===== config.mk =====
export PLATFORM = asap7
export DESIGN_NAME = mem_arbiter
export DESIGN_NICKNAME = d
export VERILOG_FILES = /design/src/rtl/mem_arbiter.sv
export SDC_FILE = /design/constraint.sdc
export NUM_CORES = 1
export LEC_CHECK = 0
export ABC_AREA = 1
export BUFFER_PORTS_ARGS = -buffer_cell BUFx4_ASAP7_75t_R
export CAP_MARGIN = 20
export CORE_ASPECT_RATIO = 0.75
export CORE_UTILIZATION = 35
export CORNER = WC
export DETAILED_ROUTE_END_ITERATION = 16
export GPL_TIMING_DRIVEN = 0
export PLACE_DENSITY = 0.86
export SYNTH_ARGS = -nofsm -noshare
export SYNTH_HDL_FRONTEND = slang
export SYNTH_SLANG_ARGS = --single-unit

===== constraint.sdc =====
# times in ps, capacitances in fF
create_clock -name i_clk -period 565 [get_ports i_clk]
set_clock_uncertainty 20 [all_clocks]
set_input_delay 56.5 -clock i_clk [delete_from_list [all_inputs] [get_ports i_clk]]
set_output_delay 56.5 -clock i_clk [all_outputs]
set_load 1 [all_outputs]

===== src/rtl/mem_arbiter.sv =====
// rtl/mem_arbiter.sv - multi-master memory arbiter, fixed-priority or round-robin
`ifndef DATA_WIDTH
`define DATA_WIDTH 32
`endif

module mem_arbiter #(
    parameter int NUM_PORTS  = 2,
    parameter int DATA_WIDTH = `DATA_WIDTH,
    parameter int ADDR_WIDTH = 32,
    parameter int RR_MODE    = 0
) (
    input  logic                            i_clk,
    input  logic                            i_rst_n,
    input  logic [NUM_PORTS*ADDR_WIDTH-1:0] i_m_addr,
    input  logic [NUM_PORTS*DATA_WIDTH-1:0] i_m_data,
    input  logic [NUM_PORTS-1:0]            i_m_wr_valid,
    output logic [NUM_PORTS-1:0]            o_m_wr_ready,
    input  logic [NUM_PORTS*3-1:0]          i_m_wr_width,
    output logic [NUM_PORTS*DATA_WIDTH-1:0] o_m_data,
    output logic [NUM_PORTS-1:0]            o_m_rd_valid,
    input  logic [NUM_PORTS-1:0]            i_m_rd_ready,
    input  logic [NUM_PORTS-1:0]            i_m_lock,
    output logic [ADDR_WIDTH-1:0]           o_addr,
    output logic [DATA_WIDTH-1:0]           o_data,
    output logic                            o_wr_valid,
    input  logic                            i_wr_ready,
    output logic [2:0]                      o_wr_width,
    input  logic [DATA_WIDTH-1:0]           i_data,
    input  logic                            i_rd_valid,
    output logic                            o_rd_ready,
    output logic [NUM_PORTS-1:0]            o_grant,
    output logic                            o_busy
);
    localparam int PW = (NUM_PORTS > 1) ? $clog2(NUM_PORTS) : 1;

    typedef enum logic {ST_IDLE = 1'b0, ST_OWNED = 1'b1} state_t;

    state_t               state_q, state_d;
    logic [NUM_PORTS-1:0] grant_q, grant_d;
    logic [PW-1:0]        ptr_q, ptr_d;
    logic [NUM_PORTS-1:0] req;
    logic [PW-1:0]        gidx;
    logic [PW-1:0]        win_idx;
    logic                 found;
    logic                 owned;
    logic                 complete;
    int                   cand;

    assign req      = i_m_wr_valid | i_m_rd_ready;
    assign owned    = (state_q == ST_OWNED);
    assign o_grant  = grant_q;
    assign o_busy   = owned;
    assign complete = (o_wr_valid & i_wr_ready) | (o_rd_ready & i_rd_valid);

    always_comb begin
        gidx = '0;
        for (int i = 0; i < NUM_PORTS; i++)
            if (grant_q[i]) gidx = PW'(i);
    end

    // Search starts at ptr in round-robin mode, at port 0 otherwise
    always_comb begin
        win_idx = '0;
        found   = 1'b0;
        cand    = 0;
        for (int k = 0; k < NUM_PORTS; k++) begin
            cand = k + ((RR_MODE != 0) ? int'(ptr_q) : 0);
            if (cand >= NUM_PORTS) cand = cand - NUM_PORTS;
            if (!found && req[cand]) begin
                found   = 1'b1;
                win_idx = PW'(cand);
            end
        end
    end

    always_comb begin
        o_addr     = '0;
        o_data     = '0;
        o_wr_valid = 1'b0;
        o_wr_width = '0;
        o_rd_ready = 1'b0;
        if (owned) begin
            o_addr     = i_m_addr[int'(gidx)*ADDR_WIDTH +: ADDR_WIDTH];
            o_data     = i_m_data[int'(gidx)*DATA_WIDTH +: DATA_WIDTH];
            o_wr_valid = i_m_wr_valid[gidx];
            o_wr_width = i_m_wr_width[int'(gidx)*3 +: 3];
            o_rd_ready = i_m_rd_ready[gidx];
        end
    end

    always_comb begin
        o_m_wr_ready = '0;
        o_m_data     = '0;
        o_m_rd_valid = '0;
        for (int i = 0; i < NUM_PORTS; i++) begin
            if (owned && grant_q[i]) begin
                o_m_wr_ready[i]                       = i_wr_ready;
                o_m_data[i*DATA_WIDTH +: DATA_WIDTH]  = i_data;
                o_m_rd_valid[i]                       = i_rd_valid;
            end
        end
    end

    always_comb begin
        state_d = state_q;
        grant_d = grant_q;
        ptr_d   = ptr_q;
        case (state_q)
            ST_IDLE: begin
                if (found) begin
                    state_d = ST_OWNED;
                    grant_d = NUM_PORTS'(1) << win_idx;
                    if (RR_MODE != 0)
                        ptr_d = (win_idx == PW'(NUM_PORTS - 1)) ? '0 : win_idx + PW'(1);
                end
            end
            ST_OWNED: begin
                // A locked owner keeps the bus even with no request outstanding
                if (complete ? !i_m_lock[gidx] : (!req[gidx] && !i_m_lock[gidx])) begin
                    state_d = ST_IDLE;
                    grant_d = '0;
                end
            end
            default: begin
                state_d = ST_IDLE;
                grant_d = '0;
            end
        endcase
    end

    always_ff @(posedge i_clk or negedge i_rst_n) begin
        if (!i_rst_n) begin
            state_q <= ST_IDLE;
            grant_q <= '0;
            ptr_q   <= '0;
        end else begin
            state_q <= state_d;
            grant_q <= grant_d;
            ptr_q   <= ptr_d;
        end
    end

endmodule


Word-level counts from Yosys, hierarchy flattened. Cells that the tools add are included.

Register bits: 3. Input port bits: 176. Output and inout port bits: 140. Logic and storage cells: 53.

$mul: 1. Magnitude comparators: 1. Equality and inequality tests: 2. Shift operators: 4. Multiplexer cells: 30. Bitwise operators: 5. Reduce and logical (&&, ||, !) cells: 8.

Operator list (number): 32-bit 2-to-1 mux (4); 64-bit by 7-bit indexed part select with 32-bit output (2); 1-bit 2-to-1 mux (21); 6-bit by 4-bit indexed part select with 3-bit output (1); 1-bit logical AND (4); 2-bit 2-to-1 mux (2); 2-bit one-hot mux with 2 select lines (1); 1-bit zero test (3); 1-bit by 2-bit multiplier with 3-bit output, second input constant (1); 3-bit 2-to-1 mux (1); 1-bit AND (2); 1-bit by 2-bit < comparator with 1-bit output, second input constant (1); 2-bit by 1-bit != test with 1-bit output, second input constant (1); 2-bit != test, second input constant (1); 2-bit bitwise OR (1); 1-bit one-hot mux with 2 select lines (1); 2-bit AND reduction (1); 1-bit by 1-bit << shifter with 2-bit output, first input constant (1); 1-bit inverter (1); 1-bit bitwise OR (1).

Longest topological paths before layout.
Word-level depth: 9. Depth in mapped cells: 8. Mapped depth without buffers: 7.

Least setup slack after synthesis. No wires, ideal clock.

Path kind: reg2out. From: register grant_q[1], in the netlist o_grant[1]. To: output o_addr[22]. Data arrival time: 294.0 ps. Required time: 488.5 ps. Setup slack: 194.5 ps. Stages on the path, launching flop included: 6. Path buffers: 3. Cells stage by stage: DFFASRHQNx1 -> BUFx6f -> BUFx3 -> BUFx3 -> OA21x2 -> OA21x2.

Cells in the longest elaborated chain, start to end: 3.

Ends and longest elaborated chain: start: declaration (RTL line 39) `logic [NUM_PORTS-1:0] grant_q, grant_d;`; start signal: assignment (RTL line 138) `grant_q <= grant_d;`; 1-bit 2-to-1 mux (RTL line 58) `if (grant_q[i]) gidx = PW'(i);`; 64-bit by 7-bit indexed part select with 32-bit output (RTL line 83) `o_addr = i_m_addr[int'(gidx)*ADDR_WIDTH +: ADDR_WIDTH];`; 32-bit 2-to-1 mux (RTL line 82) `if (owned) begin`; end: declaration (RTL line 23) `output logic [ADDR_WIDTH-1:0] o_addr,`.

No other way between the ends.

Worst setup path in the final report.
From: register grant_q[1], in the netlist o_grant[1]. To: output o_m_data[50].

Cells in the longest elaborated chain, start to end: 2.

Ends and longest elaborated chain: 1-bit logical AND (RTL line 96) `if (owned && grant_q[i]) begin`; 32-bit 2-to-1 mux (RTL line 96); end: declaration (RTL line 19) `output logic [NUM_PORTS*DATA_WIDTH-1:0] o_m_data,`.

No other way between the ends.

==> results.sh <==
export IMPL_status="finished clean"
export IMPL_grt_busiest_layer="M3"
export IMPL_crit_fanout=10
export IMPL_worstSetupEndpoint="o_m_data[50]"
export IMPL_fin_ws_ps=75.5
export IMPL_synth_common_cells="135 x OA21x2, 68 x AND3x1, 26 x BUFx2"
export IMPL_synth_top_area_share_pct=51.3
export IMPL_routed_wl_m3_um=674
export IMPL_dr_first_iter_drc_count=89
export IMPL_hp_class="primary input to asynchronous set/reset pin"
export IMPL_synth_most_common_cell="OA21x2"
export IMPL_grt_total_usage_pct=16.3
export IMPL_numCtsBuffers=3
export IMPL_startpoint_type="register"
export IMPL_hpwl_um=1460
export IMPL_finalSetupTns_ps=0
export IMPL_vias_per_cell=6.84
export IMPL_crit_type="register to output port"
export IMPL_synth_seq_cells=3
export IMPL_syn_area_per_cell_um2=0.0976
export IMPL_synthTopCellsByArea="OA21x2 51%, AND3x1 22%, BUFx2 7.1%"
export IMPL_m3_usage_pct=30.6
export IMPL_drt_total_wl_um=1640
export IMPL_layout_nets=774
export IMPL_wl_m4_um=309
export IMPL_r2r_end="o_grant[1]"
export IMPL_dp_slack_ps=133
export IMPL_rsz0062_at_grt="no"
export IMPL_reg2reg_depth=7
export IMPL_worst_pin_slew_ps=89.1
export IMPL_synth_flop_cell="DFFASRHQNx1"
export IMPL_slew_limit_headroom_pct=72.2
export IMPL_clk_latency_ps=49
export IMPL_synth_distinct_cells=18
export IMPL_cp_end_kind="output port"
export IMPL_gp_congestion=0.620
export IMPL_use_m4_pct=11.6
export IMPL_synthCells=275
export IMPL_num_rows=27
export IMPL_ios=316
export IMPL_crit_arrival_ps=413
export IMPL_dieArea_um2=116
export IMPL_powerDensity_nw_per_um2=7110
export IMPL_area_delta_synth_final_pct=127
export IMPL_critPathRequiredTime_ps=489
export IMPL_yosysTopAreaCell="OA21x2"
export IMPL_period_share_pct=86.6
export IMPL_wl_m2_um=454
export IMPL_setup_violations=0
export IMPL_overflow=0
export IMPL_cts_tree="done"
export IMPL_maxCapViolations=0
export IMPL_path_clk_slew_ps=17
export IMPL_rrSetupSlack_ps=188
export IMPL_grt_max_degree=11
export IMPL_ctsResizeCount=0
export IMPL_clkSinkCount=3
export IMPL_vias=4451
export IMPL_ir_drop_v=0.00296
export IMPL_drive_gt1_share_pct=83.9
export IMPL_hold_violations=0
export IMPL_yosys_warnings=1
export IMPL_cts_htree_levels=1
export IMPL_root_buffer="BUFx2"
export IMPL_yosysSeqAreaShare_pct=4.24
export IMPL_antenna_cells=0
export IMPL_drc=0
export IMPL_die_height_um=9.58
export IMPL_first_pass_iters=3
export IMPL_power_leakage_uw=1.04
export IMPL_async_flop_share_pct=100
export IMPL_r2r_start="o_grant[1]"
export IMPL_grt_pass1_wl_um=2340
export IMPL_use_m2_pct=29.5
export IMPL_cts_path_max_buffers=2
export IMPL_die_w_um=12.1
export IMPL_start_util_pct=36.7
export IMPL_portBuffers=315
export IMPL_core_area_um2=73.2
export IMPL_slew_viol_final=0
export IMPL_netlist_area_um2=26.8
export IMPL_fin_crit_ps=490
export IMPL_max_freq_ghz=2.04
export IMPL_routedWlPerCell_um=2.52
export IMPL_grt_pass1_vias=4205
export IMPL_ant_nets=0
export IMPL_crit_path_start="o_grant[1]"
-- power breakdown --
part           leakage [uW]  internal (uW)  switching [uW]
Combinational          1.03            261             155
Clock               0.00377           5.49            2.66
Sequential          0.00702           7.63            1.69
-- flip-flops by register name, indices dropped and copies added (netlist names) --
| register | count |
|---|---|
| o_grant | 2 |
| o_busy | 1 |
-- how the worst min path moves through the flow --
stage,startpoint,to,slack (ps)
finish,i_rst_n,o_grant[0],3
global route,i_rst_n,o_grant[0],0.2
CTS,i_rst_n,o_grant[0],3
detailed placement,i_rst_n,o_grant[0],37
global placement,i_rst_n,o_grant[0],37
floorplan,i_rst_n,o_busy,8
-- logic make-up after synthesis --
group                  share of synthesized area, %
AO/OA/AOI/OAI                                  56.1
buffers and inverters                          13.1
flip-flops                                     4.24
other                                         0.163
AND/OR/NAND/NOR                                26.4
-- area by class of cell --
class	instances	area (um2)
tie	3	0.131
tap	54	1.57
sequential	3	1.14
inverter	7	0.365
buffer	39	3.15
clock buffer	4	0.292
fill	405	12.2
multi-input combinational	225	22.1
timing repair buffer	316	32.2
-- what timing repair did --
item	CTS	global route
setup buffers	0	0
hold buffers	1	0
hold endpoints to repair	3	0
-- layout by cell type, fill, tap and decap left out, drive strengths merged --
cell / n
AND2: 2
AND3: 68
AOI21: 1
BUF: 359
DFFASRHQN: 3
INV: 7
NAND2: 5
NOR2: 2
OA21: 135
OAI21: 10
OR2: 1
OR3: 1
TIEHI: 3
-- critical path, cell delays in order (launching register included) --
cell,delay (ps)
DFFASRHQNx1,113
INVx2,43
BUFx2,61
BUFx2,61
AND3x1,47
BUFx4,36
-- metrics by stage --
| step | instances | hold WS, ps | area, um2 | util, % | total power, uW |
|---|---|---|---|---|---|
| 3_5_place_dp | 646 | 37.1 | 60.7 | 82.8 | 425 |
| 4_1_cts | 651 | 2.63 | 61.0 | 83.3 | 434 |
| 6_report | 651 | 2.82 | 61.0 | 83.3 | 434 |
| 2_1_floorplan | 277 | 8.25 | 26.9 | - | 249 |
| 3_3_place_gp | 646 | 36.8 | 60.7 | 82.8 | 420 |
| 5_1_grt | 651 | 0.167 | 61.0 | 83.3 | 449 |
-- metal layers --
metal / vias to the layer above / part of all wire [%]
M1: 1633 / -
M2: 2117 / 28
M3: 483 / 41
M4: 218 / 19
M5: 0 / 12
M6: 0 / 0
M7: - / 0
Power figures use the tool's default switching activity.
